## config.mk

```make
export PLATFORM = ihp-sg13g2
export DESIGN_NAME = clk_freq_monitor
export DESIGN_NICKNAME = d
export VERILOG_FILES = /design/src/rtl/clk_freq_monitor.sv
export SDC_FILE = /design/constraint.sdc
export NUM_CORES = 1
export LEC_CHECK = 0
export BUFFER_PORTS_ARGS = -buffer_cell sg13g2_buf_2
export CAP_MARGIN = 20
export CORE_MARGIN = 18
export CORE_UTILIZATION = 45
export CTS_BUF_LIST = sg13g2_buf_2 sg13g2_buf_4 sg13g2_buf_8
export DETAILED_ROUTE_END_ITERATION = 6
export PLACE_DENSITY_LB_ADDON = 0.05
export SYNTH_ARGS = -nofsm -noshare
export SYNTH_HDL_FRONTEND = slang
export SYNTH_SLANG_ARGS = --single-unit
```

## constraint.sdc

```tcl
create_clock -name BUS_CLK -period 1.6 [get_ports BUS_CLK]
set_input_delay 0.24 -clock BUS_CLK [delete_from_list [all_inputs] [get_ports BUS_CLK]]
set_output_delay 0.24 -clock BUS_CLK [all_outputs]
set_load 0.1 [all_outputs]
```

## src/rtl/clk_freq_monitor.sv

```systemverilog
// Counts rising edges of async MON_IN over GATE_CYCLES BUS_CLK cycles and range-checks the count.
// Lock tracking (synchronizer, loss counter, FREQ_OK gating) is built only with CLK_FREQ_MONITOR_LOCK_EN defined.
module clk_freq_monitor #(
  parameter int unsigned GATE_CYCLES = 48000,
  parameter int unsigned COUNT_WIDTH = 16,
  parameter int unsigned MIN_COUNT   = 11900,
  parameter int unsigned MAX_COUNT   = 12100
) (
  input  logic                   BUS_CLK,
  input  logic                   BUS_RST,
  input  logic                   MON_IN,
  input  logic                   DCM_LOCKED,
  input  logic                   START,
  input  logic                   CONT,
  output logic                   BUSY,
  output logic                   DONE,
  output logic [COUNT_WIDTH-1:0] COUNT,
  output logic                   FREQ_OK,
  output logic                   LOCKED,
  output logic [7:0]             LOCK_LOSS_CNT
);

  localparam int GATE_W = $clog2(GATE_CYCLES + 1);

  typedef enum logic [1:0] {IDLE, GATE, DONE_ST} state_t;

  state_t                 state, state_nxt;
  logic                   mon_s1, mon_s2, mon_s3;
  logic                   mon_edge, loss_evt;
  logic                   start_win, gate_last, in_range;
  logic [GATE_W-1:0]      gate_cnt;
  logic [COUNT_WIDTH-1:0] edge_cnt, edge_cnt_nxt;
  logic                   lock_lost, lock_lost_nxt;

  always_ff @(posedge BUS_CLK) begin
    if (BUS_RST) begin
      mon_s1 <= 1'b0;
      mon_s2 <= 1'b0;
      mon_s3 <= 1'b0;
    end else begin
      mon_s1 <= MON_IN;
      mon_s2 <= mon_s1;
      mon_s3 <= mon_s2;
    end
  end

  assign mon_edge = mon_s2 & ~mon_s3;

`ifdef CLK_FREQ_MONITOR_LOCK_EN
  logic lock_s1, lock_s2, lock_s3;

  always_ff @(posedge BUS_CLK) begin
    if (BUS_RST) begin
      lock_s1       <= 1'b0;
      lock_s2       <= 1'b0;
      lock_s3       <= 1'b0;
      LOCK_LOSS_CNT <= 8'd0;
    end else begin
      lock_s1 <= DCM_LOCKED;
      lock_s2 <= lock_s1;
      lock_s3 <= lock_s2;
      if (loss_evt && LOCK_LOSS_CNT != 8'hFF)
        LOCK_LOSS_CNT <= LOCK_LOSS_CNT + 8'd1;
    end
  end

  assign loss_evt = ~lock_s2 & lock_s3;
  assign LOCKED   = lock_s2;
`else
  logic lock_unused;
  assign lock_unused   = DCM_LOCKED;
  assign loss_evt      = 1'b0;
  assign LOCKED        = 1'b1;
  assign LOCK_LOSS_CNT = 8'd0;
`endif

  assign gate_last = (state == GATE) && (gate_cnt == GATE_W'(GATE_CYCLES));
  assign BUSY      = (state == GATE);
  assign DONE      = (state == DONE_ST);

  always_comb begin
    state_nxt = state;
    start_win = 1'b0;
    case (state)
      IDLE: begin
        if (START || CONT) begin
          state_nxt = GATE;
          start_win = 1'b1;
        end
      end
      GATE: begin
        if (gate_last) state_nxt = DONE_ST;
      end
      DONE_ST: begin
        if (CONT) begin
          state_nxt = GATE;
          start_win = 1'b1;
        end else begin
          state_nxt = IDLE;
        end
      end
      default: state_nxt = IDLE;
    endcase
  end

  // Result is taken from the next-value so an edge or lock loss on the last gate cycle still counts.
  always_comb begin
    edge_cnt_nxt  = edge_cnt;
    lock_lost_nxt = lock_lost;
    if (state == GATE) begin
      if (mon_edge && edge_cnt != '1) edge_cnt_nxt = edge_cnt + COUNT_WIDTH'(1);
      if (loss_evt) lock_lost_nxt = 1'b1;
    end
  end

  assign in_range = (32'(edge_cnt_nxt) >= MIN_COUNT) && (32'(edge_cnt_nxt) <= MAX_COUNT);

  // gate_cnt is loaded with 1 on entry so it holds the index of the current gate cycle.
  always_ff @(posedge BUS_CLK) begin
    if (BUS_RST) begin
      state     <= IDLE;
      gate_cnt  <= '0;
      edge_cnt  <= '0;
      lock_lost <= 1'b0;
      COUNT     <= '0;
      FREQ_OK   <= 1'b0;
    end else begin
      state <= state_nxt;
      if (start_win) begin
        gate_cnt  <= GATE_W'(1);
        edge_cnt  <= '0;
        lock_lost <= 1'b0;
      end else begin
        if (state == GATE && !gate_last) gate_cnt <= gate_cnt + GATE_W'(1);
        edge_cnt  <= edge_cnt_nxt;
        lock_lost <= lock_lost_nxt;
      end
      if (gate_last) begin
        COUNT   <= edge_cnt_nxt;
        FREQ_OK <= in_range & ~lock_lost_nxt;
      end
    end
  end

endmodule

```

## ihp-sg13g2_excerpts/config.mk

```make
# Excerpt of ihp-sg13g2/config.mk
# The design's config.mk overrides what is set with ?=.
export DONT_USE_CELLS += \
sg13g2_lgcp_1 \
sg13g2_sighold \
sg13g2_slgcp_1 \
sg13g2_dfrbp_2
export IO_PLACER_V ?= Metal2
export IO_PLACER_H ?= Metal3
export MIN_ROUTING_LAYER    ?= Metal2
export MAX_ROUTING_LAYER    ?= Metal5
```

## ihp-sg13g2_excerpts/tech.lef

```lef
# Excerpt of ihp-sg13g2/lef/sg13g2_tech.lef
LAYER Metal1
  TYPE ROUTING ;
  DIRECTION HORIZONTAL ;
  PITCH 0.42 ;
  WIDTH 0.16 ;
END Metal1
LAYER Metal2
  TYPE ROUTING ;
  DIRECTION VERTICAL ;
  PITCH 0.48 ;
  WIDTH 0.20 ;
END Metal2
LAYER Metal3
  TYPE ROUTING ;
  DIRECTION HORIZONTAL ;
  PITCH 0.42 ;
  WIDTH 0.20 ;
END Metal3
LAYER Metal4
  TYPE ROUTING ;
  DIRECTION VERTICAL ;
  PITCH 0.48 ;
  WIDTH 0.20 ;
END Metal4
LAYER Metal5
  TYPE ROUTING ;
  DIRECTION HORIZONTAL ;
  PITCH 0.42 ;
  WIDTH 0.20 ;
END Metal5
# Excerpt of ihp-sg13g2/lef/sg13g2_stdcell.lef
SITE CoreSite
  CLASS CORE ;
  SIZE 0.48 BY 3.78 ;
END CoreSite
```

## ihp-sg13g2_excerpts/setRC.tcl

```tcl
# Excerpt of ihp-sg13g2/setRC.tcl
# kohm/um and pF/um, for estimates until the routed wires are extracted.
set_layer_rc -layer Metal2 -resistance 2.53519E-03 -capacitance 1.69121E-04
set_layer_rc -layer Metal3 -resistance 1.54329E-03 -capacitance 1.82832E-04
set_layer_rc -layer Metal4 -resistance 6.31424E-04 -capacitance 1.66454E-04
set_layer_rc -layer Metal5 -resistance 6.84051E-04 -capacitance 8.57431E-05
set_wire_rc -signal -resistance 2.07259E-03 -capacitance 1.73072E-04
set_wire_rc -clock -resistance 2.48603E-03 -capacitance 1.44812E-04
```

## ihp-sg13g2_excerpts/cells.lib

```liberty
/* Excerpt of the cell library that the flow read, with its values unchanged. Cells: for some kinds
   of gate, the type with the most instances after synthesis (run 1). It also covers part of the
   worst setup path after layout (run 1). Some of that path's arcs have their delay table, in full.
   Where several tables fit an arc's edges, the slowest sets its delay; tables that set no delay on
   this path are left out. Everything else is left out. */
/* ihp-sg13g2/lib/sg13g2_stdcell_typ_1p20V_25C.lib */
library (sg13g2_stdcell_typ_1p20V_25C) {
  delay_model : table_lookup;
  capacitive_load_unit (1,pf);
  leakage_power_unit : "1pW";
  time_unit : "1ns";
  voltage_unit : "1V";
  nom_temperature : 25;
  nom_voltage : 1.2;
  operating_conditions (sg13g2_stdcell_typ_1p20V_25C) {
    process : 1;
    temperature : 25;
    voltage : 1.2;
  }
  lu_table_template (TIMING_DELAY_7x7ds1) {
    variable_1 : input_net_transition;
    variable_2 : total_output_net_capacitance;
  }
  cell (sg13g2_a21o_1) {
    area : 12.7008;
    pin (X) {
      direction : "output";
      function : "((A1*A2)+B1)";
      timing () {
        related_pin : "A1";
        timing_sense : positive_unate;
        timing_type : combinational;
        when : "!B1";
        cell_rise (TIMING_DELAY_7x7ds1) {
          index_1 ("0.0186, 0.0966, 0.174, 0.3294, 0.6408, 1.263, 2.5074");
          index_2 ("0.001, 0.0234, 0.039, 0.0648, 0.108, 0.18, 0.3");
          values ( \
            "0.0807687, 0.15146, 0.195473, 0.267231, 0.386899, 0.586296, 0.918436", \
            "0.116643, 0.187459, 0.231451, 0.303439, 0.423359, 0.623019, 0.954578", \
            "0.142067, 0.214006, 0.258032, 0.330026, 0.450148, 0.649615, 0.981533", \
            "0.179515, 0.252822, 0.297045, 0.368987, 0.488854, 0.688005, 1.02054", \
            "0.23237, 0.310828, 0.354629, 0.426105, 0.545922, 0.745166, 1.07728", \
            "0.304206, 0.395567, 0.439475, 0.510596, 0.629839, 0.829268, 1.1608", \
            "0.396364, 0.507762, 0.554141, 0.625639, 0.74573, 0.944857, 1.27636" \
          );
        }
      }
    }
    pin (A1) {
      direction : "input";
      capacitance : 0.00271758;
    }
    pin (A2) {
      direction : "input";
      capacitance : 0.00280734;
    }
    pin (B1) {
      direction : "input";
      capacitance : 0.00263163;
    }
  }
  cell (sg13g2_a21oi_1) {
    area : 9.072;
    cell_leakage_power : 114.477;
    pin (Y) {
      direction : "output";
      function : "!((A1*A2)+B1)";
    }
    pin (A1) {
      direction : "input";
      capacitance : 0.00301392;
    }
    pin (A2) {
      direction : "input";
      capacitance : 0.00304949;
    }
    pin (B1) {
      direction : "input";
      capacitance : 0.00287829;
    }
  }
  cell (sg13g2_buf_1) {
    area : 7.2576;
    pin (X) {
      direction : "output";
      function : "A";
      timing () {
        related_pin : "A";
        timing_sense : positive_unate;
        timing_type : combinational;
        cell_rise (TIMING_DELAY_7x7ds1) {
          index_1 ("0.0186, 0.0966, 0.174, 0.3294, 0.6408, 1.263, 2.5074");
          index_2 ("0.001, 0.0234, 0.039, 0.0648, 0.108, 0.18, 0.3");
          values ( \
            "0.0497009, 0.115315, 0.158891, 0.230819, 0.350969, 0.551218, 0.884669", \
            "0.0829743, 0.149228, 0.192875, 0.26469, 0.385024, 0.585176, 0.91895", \
            "0.103788, 0.170779, 0.214343, 0.286279, 0.406452, 0.606907, 0.940268", \
            "0.132908, 0.202704, 0.246186, 0.317797, 0.437829, 0.63809, 0.971759", \
            "0.172056, 0.249008, 0.292117, 0.363637, 0.483223, 0.683356, 1.01661", \
            "0.224761, 0.315172, 0.358203, 0.429152, 0.5489, 0.747993, 1.08054", \
            "0.295565, 0.406667, 0.45348, 0.525325, 0.64542, 0.845755, 1.1786" \
          );
        }
      }
    }
    pin (A) {
      direction : "input";
      capacitance : 0.00226339;
    }
  }
  cell (sg13g2_dfrbpq_1) {
    area : 48.9888;
    cell_leakage_power : 510.516;
    pin (Q) {
      direction : "output";
      function : "IQ";
    }
    pin (CLK) {
      direction : "input";
      capacitance : 0.00276968;
    }
    pin (D) {
      direction : "input";
      capacitance : 0.00141962;
    }
    pin (RESET_B) {
      direction : "input";
      capacitance : 0.00508666;
    }
    ff (IQ,IQN) {
      clear : "RESET_B'";
      clocked_on : "CLK";
      next_state : "D";
    }
  }
  cell (sg13g2_nand3_1) {
    area : 9.072;
    cell_leakage_power : 87.1848;
    pin (Y) {
      direction : "output";
      function : "!(A*B*C)";
    }
    pin (A) {
      direction : "input";
      capacitance : 0.00287977;
    }
    pin (B) {
      direction : "input";
      capacitance : 0.00300949;
    }
    pin (C) {
      direction : "input";
      capacitance : 0.00297917;
    }
  }
  cell (sg13g2_nor2_1) {
    area : 7.2576;
    cell_leakage_power : 82.9235;
    pin (Y) {
      direction : "output";
      function : "!(A+B)";
    }
    pin (A) {
      direction : "input";
      capacitance : 0.00304068;
    }
    pin (B) {
      direction : "input";
      capacitance : 0.00291906;
    }
  }
  cell (sg13g2_o21ai_1) {
    area : 9.072;
    cell_leakage_power : 126.64;
    pin (Y) {
      direction : "output";
      function : "!((A1+A2)*B1)";
    }
    pin (A1) {
      direction : "input";
      capacitance : 0.00337155;
    }
    pin (A2) {
      direction : "input";
      capacitance : 0.0033406;
    }
    pin (B1) {
      direction : "input";
      capacitance : 0.00320963;
    }
  }
}
```

# The excerpt's cells in the synthesized netlist (run 1)
[synth_cell_usage] cell_type="dfrbpq_1" n=54 area_um2=2645.4
[synth_cell_usage] cell_type="nor2_1" n=39 area_um2=283.0
[synth_cell_usage] cell_type="a21oi_1" n=20 area_um2=181.4
[synth_cell_usage] cell_type="nand3_1" n=20 area_um2=181.4
[synth_cell_usage] cell_type="o21ai_1" n=20 area_um2=181.4
[synth_cell_usage] cell_type="buf_1" n=20 area_um2=145.2
[synth_cell_usage] cell_type="a21o_1" n=4 area_um2=50.8
[synth_cell_usage] cell_type="types not in the excerpt (24)" n=119 area_um2=1315.4
[synth_cell_usage] cell_type="total" n=296 area_um2=4984.1

# Cell delays on the worst setup path of the routed design (run 1)
# With extracted wires. A load is pins plus wire; the timer also models wire resistance, so a delay can differ from the table's value at that load.
[layout_path_start] path_kind="reg2reg" launch_clock_arrival_ns=0.2332
[layout_arcs] cell_type="dfrbpq_1" arc="CLK to Q" edge_in_out="rise to rise" wire_delay_in_ns=0.0000 input_slew_ns=0.0499 load_cap_pF=0.0240 cell_delay_ns=0.2384
[layout_arcs] cell_type="nand2b_1" arc="B to Y" edge_in_out="rise to fall" wire_delay_in_ns=0.0001 input_slew_ns=0.1033 load_cap_pF=0.0188 cell_delay_ns=0.1482
[layout_arcs] cell_type="nor3_2" arc="A to Y" edge_in_out="fall to rise" wire_delay_in_ns=0.0002 input_slew_ns=0.1252 load_cap_pF=0.0340 cell_delay_ns=0.2508
[layout_arcs] cell_type="buf_1" arc="A to X" edge_in_out="rise to rise" wire_delay_in_ns=0.0010 input_slew_ns=0.2426 load_cap_pF=0.0308 cell_delay_ns=0.2053
[layout_arcs] cell_type="nand3_1" arc="B to Y" edge_in_out="rise to fall" wire_delay_in_ns=0.0003 input_slew_ns=0.1321 load_cap_pF=0.0107 cell_delay_ns=0.1525
[layout_arcs] cell_type="o21ai_1" arc="A2 to Y" edge_in_out="fall to rise" wire_delay_in_ns=0.0001 input_slew_ns=0.1358 load_cap_pF=0.0078 cell_delay_ns=0.1501
[layout_arcs] cell_type="a21o_1" arc="A1 to X" edge_in_out="rise to rise" wire_delay_in_ns=0.0002 input_slew_ns=0.1224 load_cap_pF=0.0044 cell_delay_ns=0.1359
[layout_capture] t_arrival_ns=1.5162 required_ns=1.7230 setup_slack_ns=0.2069

==> impl_metrics.toml, run 1 <==
[status]
outcome = "finished clean"

[drt]
vias = 2154
routedLengthmetal2_um = 4500
routedWlPerCell_um = 21.2
drtIter0Drc = 114
drc = 0
ant_nets = 0
wirelength_um = 8340
dr_wl_metal4_um = 216
viasPerCell = 5.47
drt_first_pass_iters = 4
metal3_wirelength_um = 3630

[sta]
setup_viol = 0
fin_ws_ns = 0.207
max_freq_mhz = 718
rsz0062_at_grt = "no"
worst-slew-pin-transition_ns = 0.344
hold_viol = 0
tns_ns = 0
slew-limit-headroom = 0.863
holdWs_ns = 0.148
clock_skew_ns = 0.00609
finalCritPeriodShare = 0.871
drv_fanout = 0
slew_violations = 0
min_period_ns = 1.39

[global_route]
grtUsagemetal2 = 0.157
grt.overflow.total = 0
grt_pass1_vias = 2253
use_metal4 = 0.00211
gr-usage-metal3 = 0.0964
gr-usage-all-layers = 0.0620
antenna_found_initial = 0
grt_max_degree = 9
gr-max-usage-layer = "Metal2"
grt_pass1_wl_um = 13800

[place]
placedInstanceArea_um2 = 5660
hpwl_um = 6320
place_ws_ns = 0.204
portBuffers = 23
dp_cells = 383
place.gp.congestion = 0.465

[power_and_ir_drop]
irDropWorstVdd_uv = 2660
power_density_nw_per_um2 = 421
p_total_mw = 2.44
p_leak_nw = 318

[synth]
synth_ff_type = "dfrbpq_1"
synth_top_cell_by_area = "dfrbpq_1"
ys_seq_area_frac = 0.531
synth.avg_cell_area_um2 = 16.8
synth_area_um2 = 4980
synthCells = 296
ys_warn_count = 1
yosysMostFrequentCell = "dfrbpq_1"
yosys-top-cells-count = "54 x dfrbpq_1, 39 x nor2_1"
ys_types = 31
synth_area_leaders = "dfrbpq_1 53%, nor2_1 5.7%, xor2_1 4.7%"
synth_seq_cells = 54
synth_top_area_share = 0.531

[setup_path]
ff2ff_setup_slack_ns = 0.21
crit_chain = "nand2b_1 > nor3_2 > buf_1 > nand3_1 > o21ai_1 > a21o_1"
path_class = "register to register"
critPathLaunchType = "register"
r2r-end = "FREQ_OK"
required_ns = 1.72
crit_buf_inv = 1
end_kind = "register"
reg2regPathDepth = 6
rr_startpoint = "state[0]"
arrival_ns = 1.52
worst_path_largest_cell_delay_ns = 0.25
cp_slowest_cell = "nor3_2"
cpLargestDelayFamily = "simple AND/OR/NAND/NOR gates"
path_max_fanout = 7

[cts]
h-tree-depth = 3
cts.clk_slew.worst_paths_ns = 0.05
cts_root_buffer = "buf_4"
cts_sinks = 54
ctsResizeCount = 0
postCtsSetupBuffers = 0
cts_made_buffers = 9
cts_max_path_buffers = 2
cts_hold_buf = 0
clock_latency_ns = 0.24
cts_tree = "done"

[layout]
antennaDiodeCount = 0
n_fill_cell = 631
final_nets = 400
stdcell_count = 394
fin_util = 0.543
design_area_um2 = 5800
drive_above_1_share = 0.0964
syn2layout_area_growth_pct = 16.4

[hold_path]
min_from = "MON_IN"
min_to = "mon_s1"
hold_depth = 2
hp-class = "input port to register"

[floorplan]
tapCellCount = 0
coreArea_um2 = 10700
die_x_um = 141
initial_utilization = 0.467
rows = 27
ioPinCount = 34
die-area_um2 = 19900
die_h_um = 141

[flow_run]
drv_cap = 0
==> area by class of cell <==
type,instances,area (um2),share of cell area
Sequential cell,54,2650,0.456
Multi-Input combinational cell,210,2120,0.366
Tie cell,63,457,0.0788
Timing Repair Buffer,46,377,0.0651
Clock buffer,9,131,0.0225
Inverter,10,56.2,0.00970
Clock inverter,2,10.9,0.00188
==> worst max-delay path by stage <==
| stage | from | endpoint | slack (ns) | depth (start not counted) |
|---|---|---|---|---|
| global placement | state[0] | FREQ_OK | 0.21 | 6 |
| global route | state[0] | COUNT[9] | 0.05 | 7 |
| floorplan | state[0] | COUNT[4] | 0.18 | 6 |
| detailed placement | state[0] | FREQ_OK | 0.20 | 6 |
| finish | state[0] | FREQ_OK | 0.21 | 6 |
| CTS | state[0] | FREQ_OK | 0.19 | 6 |
==> kinds of logic (layout without fill, tap and decap cells) <==
| family | after synthesis | after routing | synth area share |
|---|---|---|---|
| buf+inv | 30 | 67 | 0.0404 |
| flops | 54 | 54 | 0.531 |
| simple gates | 143 | 143 | 0.277 |
| other cells | 2 | 63 | 0.00291 |
| xor+xnor | 21 | 21 | 0.0612 |
| compound gates | 46 | 46 | 0.0881 |
==> power breakdown <==
group,internal (mW),switching (mW),total [mW]
Clock,0.212,0.290,0.501
Sequential,1.83,0.00436,1.83
Combinational,0.0166,0.0928,0.109
Total,2.05,0.387,2.44
==> worst register-to-register path, delay by kind of cell, from the launching register on <==
kind | cells | stage delay [ns]
compound gates | 2 | 0.29
buf+inv | 1 | 0.21
flops | 1 | 0.24
simple gates | 3 | 0.55
==> layout by cell type (no fill, tap or decap) <==
| cell | count |
|---|---|
| and2_1 | 6 |
| and3_1 | 8 |
| dfrbpq_1 | 54 |
| or2_2 | 1 |
| tiehi | 55 |
| inv_1 | 11 |
| nor4_1 | 4 |
| buf_4 | 9 |
| nand3b_1 | 3 |
| or3_1 | 4 |
| nand3_1 | 20 |
| nand4_1 | 14 |
| buf_1 | 22 |
| nor3_2 | 1 |
| tielo | 8 |
| xnor2_1 | 5 |
| nor2_1 | 39 |
| xor2_1 | 16 |
| a22oi_1 | 1 |
| o21ai_1 | 20 |
| a221oi_1 | 1 |
| buf_2 | 24 |
| nor3_1 | 5 |
| a21oi_1 | 20 |
| and4_1 | 6 |
| inv_2 | 1 |
| nand2_1 | 13 |
| nor2b_1 | 7 |
| or2_1 | 1 |
| nand2b_1 | 5 |
| a21o_1 | 4 |
| or4_1 | 4 |
| nor4_2 | 2 |
==> metal layers <==
metal   up-vias  part of all wire
Metal1     1203                 -
Metal2      928              0.54
Metal5        -                 0
Metal3       23              0.44
Metal4        0             0.026
==> flip-flops by register name (all words and copies together) (netlist names) <==
name / flops
FREQ_OK: 1
COUNT: 16
state: 2
mon_s3: 1
mon_s2: 1
edge_cnt: 16
gate_cnt: 16
mon_s1: 1
(Power assumes the default switching activity.)
==> inputs of run 2 (changes only) <==
--- a/config.mk
+++ b/config.mk
@@ -11,7 +11,7 @@
 export CORE_UTILIZATION = 45
 export CTS_BUF_LIST = sg13g2_buf_2 sg13g2_buf_4 sg13g2_buf_8
 export DETAILED_ROUTE_END_ITERATION = 6
-export PLACE_DENSITY_LB_ADDON = 0.05
+export PLACE_DENSITY = 0.66
 export SYNTH_ARGS = -nofsm -noshare
 export SYNTH_HDL_FRONTEND = slang
 export SYNTH_SLANG_ARGS = --single-unit
==> impl_metrics.toml, run 2 (synthesis gave the netlist of run 1 again) <==
[status]
outcome = "finished clean"

[setup_path]
ff2ff_setup_slack_ns = 0.23
path_max_fanout = 8
path_class = "register to register"
crit_chain = "nand4_1 > nor4_1 > nand3_1 > o21ai_1 > a21o_1"
arrival_ns = 1.50
worst_path_largest_cell_delay_ns = 0.35
critPathLaunchType = "register"
required_ns = 1.72
cp_slowest_cell = "nor4_1"
end_kind = "register"

[layout]
final_common_cell = "tiehi"
antennaDiodeCount = 0
drive_above_1_share = 0.110
final_nets = 398
final_cell_mix = "55 x tiehi, 54 x dfrbpq_1, 39 x nor2_1"
stdcell_count = 392
syn2layout_area_growth_pct = 16.3
reg_top3 = "COUNT x16, edge_cnt x16, gate_cnt x16"

[place]
dp_cells = 381
hpwl_um = 6480
portBuffers = 23
place.gp.congestion = 0.493

[power_and_ir_drop]
irDropWorstVdd_uv = 3310
power_density_nw_per_um2 = 421
p_leak_nw = 317

[cts]
cts_made_buffers = 9
cts_max_path_buffers = 2
postCtsSetupBuffers = 0
cts_sinks = 54
cts_hold_buf = 0
cts.clk_slew.worst_paths_ns = 0.05
ctsResizeCount = 0
clock_latency_ns = 0.24
h-tree-depth = 3
cts_tree = "done"
cts_root_buffer = "buf_4"

[floorplan]
die_x_um = 141
die-area_um2 = 19900
ioPinCount = 34
coreArea_um2 = 10700
initial_utilization = 0.467
rows = 27
tapCellCount = 0
die_h_um = 141

[global_route]
grt_pass1_wl_um = 13400
grt.overflow.total = 0
grt_pass1_vias = 2149
gr-usage-all-layers = 0.0608
antenna_found_initial = 0
grt_max_degree = 9

[drt]
routedWlPerCell_um = 21.7
wirelength_um = 8490
viasPerCell = 5.61
vias = 2199
drt_first_pass_iters = 4
routedLengthmetal2_um = 4640
ant_nets = 0
dr_wl_metal4_um = 230
drtIter0Drc = 136
drc = 0
metal3_wirelength_um = 3620

[flow_run]
drv_cap = 0

[sta]
hold_viol = 0
finalCritPeriodShare = 0.857
setup_viol = 0
max_freq_mhz = 729
drv_fanout = 0
slew-limit-headroom = 0.862
rsz0062_at_grt = "no"
clock_skew_ns = 0.00677
tns_ns = 0
slew_violations = 0
min_period_ns = 1.37
worst-slew-pin-transition_ns = 0.346

[hold_path]
hp-class = "input port to register"
[run 2: cell types whose count changed in the layout (fill, tap and decap cells not counted)]
cell / before / now
buf_1: 22 / 15
buf_2: 24 / 29
[run 2: area by class of cell]
| type | count | area [um2] |
|---|---|---|
| fillers | 629 | 4880 |
| clock inverters | 2 | 10.9 |
| clock buffers | 9 | 131 |
| multi-input cells | 210 | 2120 |
| tie cells | 63 | 457 |
| flip-flops and latches | 54 | 2650 |
| inverters | 10 | 56.2 |
| repair buffers | 44 | 372 |
[run 2: report_power, final]
group | switching, mW | internal (mW) | total [mW]
registers | 0.00434 | 1.83 | 1.83
clock network | 0.287 | 0.211 | 0.498
logic | 0.0930 | 0.0175 | 0.111
total | 0.384 | 2.05 | 2.44
[run 2: stage by stage]
| stage | setup WS (ns) | instance area [um2] | util | total power [mW] | hold WS (ns) |
|---|---|---|---|---|---|
| after global routing | 0.0618 | 5800 | 0.543 | 2.51 | 0.119 |
| after CTS | 0.244 | 5800 | 0.543 | 2.46 | 0.139 |
| after global placement | 0.270 | 5650 | 0.529 | 1.96 | 0.252 |
| final | 0.229 | 5800 | 0.543 | 2.44 | 0.150 |
| after floorplan | 0.177 | 5430 | - | 1.95 | 0.246 |
| after detailed placement | 0.270 | 5650 | 0.529 | 1.97 | 0.254 |
[run 2: final timing paths]
kind                            endpoint  cells past startpoint         from
worst min register to register    mon_s2                      1       mon_s1
worst max-delay path             FREQ_OK                      5  edge_cnt[3]
worst min-delay path              mon_s1                      2       MON_IN
worst max register to register   FREQ_OK                      5  edge_cnt[3]
[run 2: critical path: cells and delay by family, from the launching register on]
family,cells,cell delay [ns]
AO/OA/AOI/OAI,2,0.26
flip-flops,1,0.26
AND/OR/NAND/NOR,3,0.74
[run 2: per-layer routing]
layer / GRT usage / part of all wire / vias up
Metal1: - / - / 1196
Metal2: 0.162 / 0.55 / 954
Metal3: 0.0896 / 0.43 / 49
Metal4: 0 / 0.027 / 0
Metal5: 0 / 0 / -
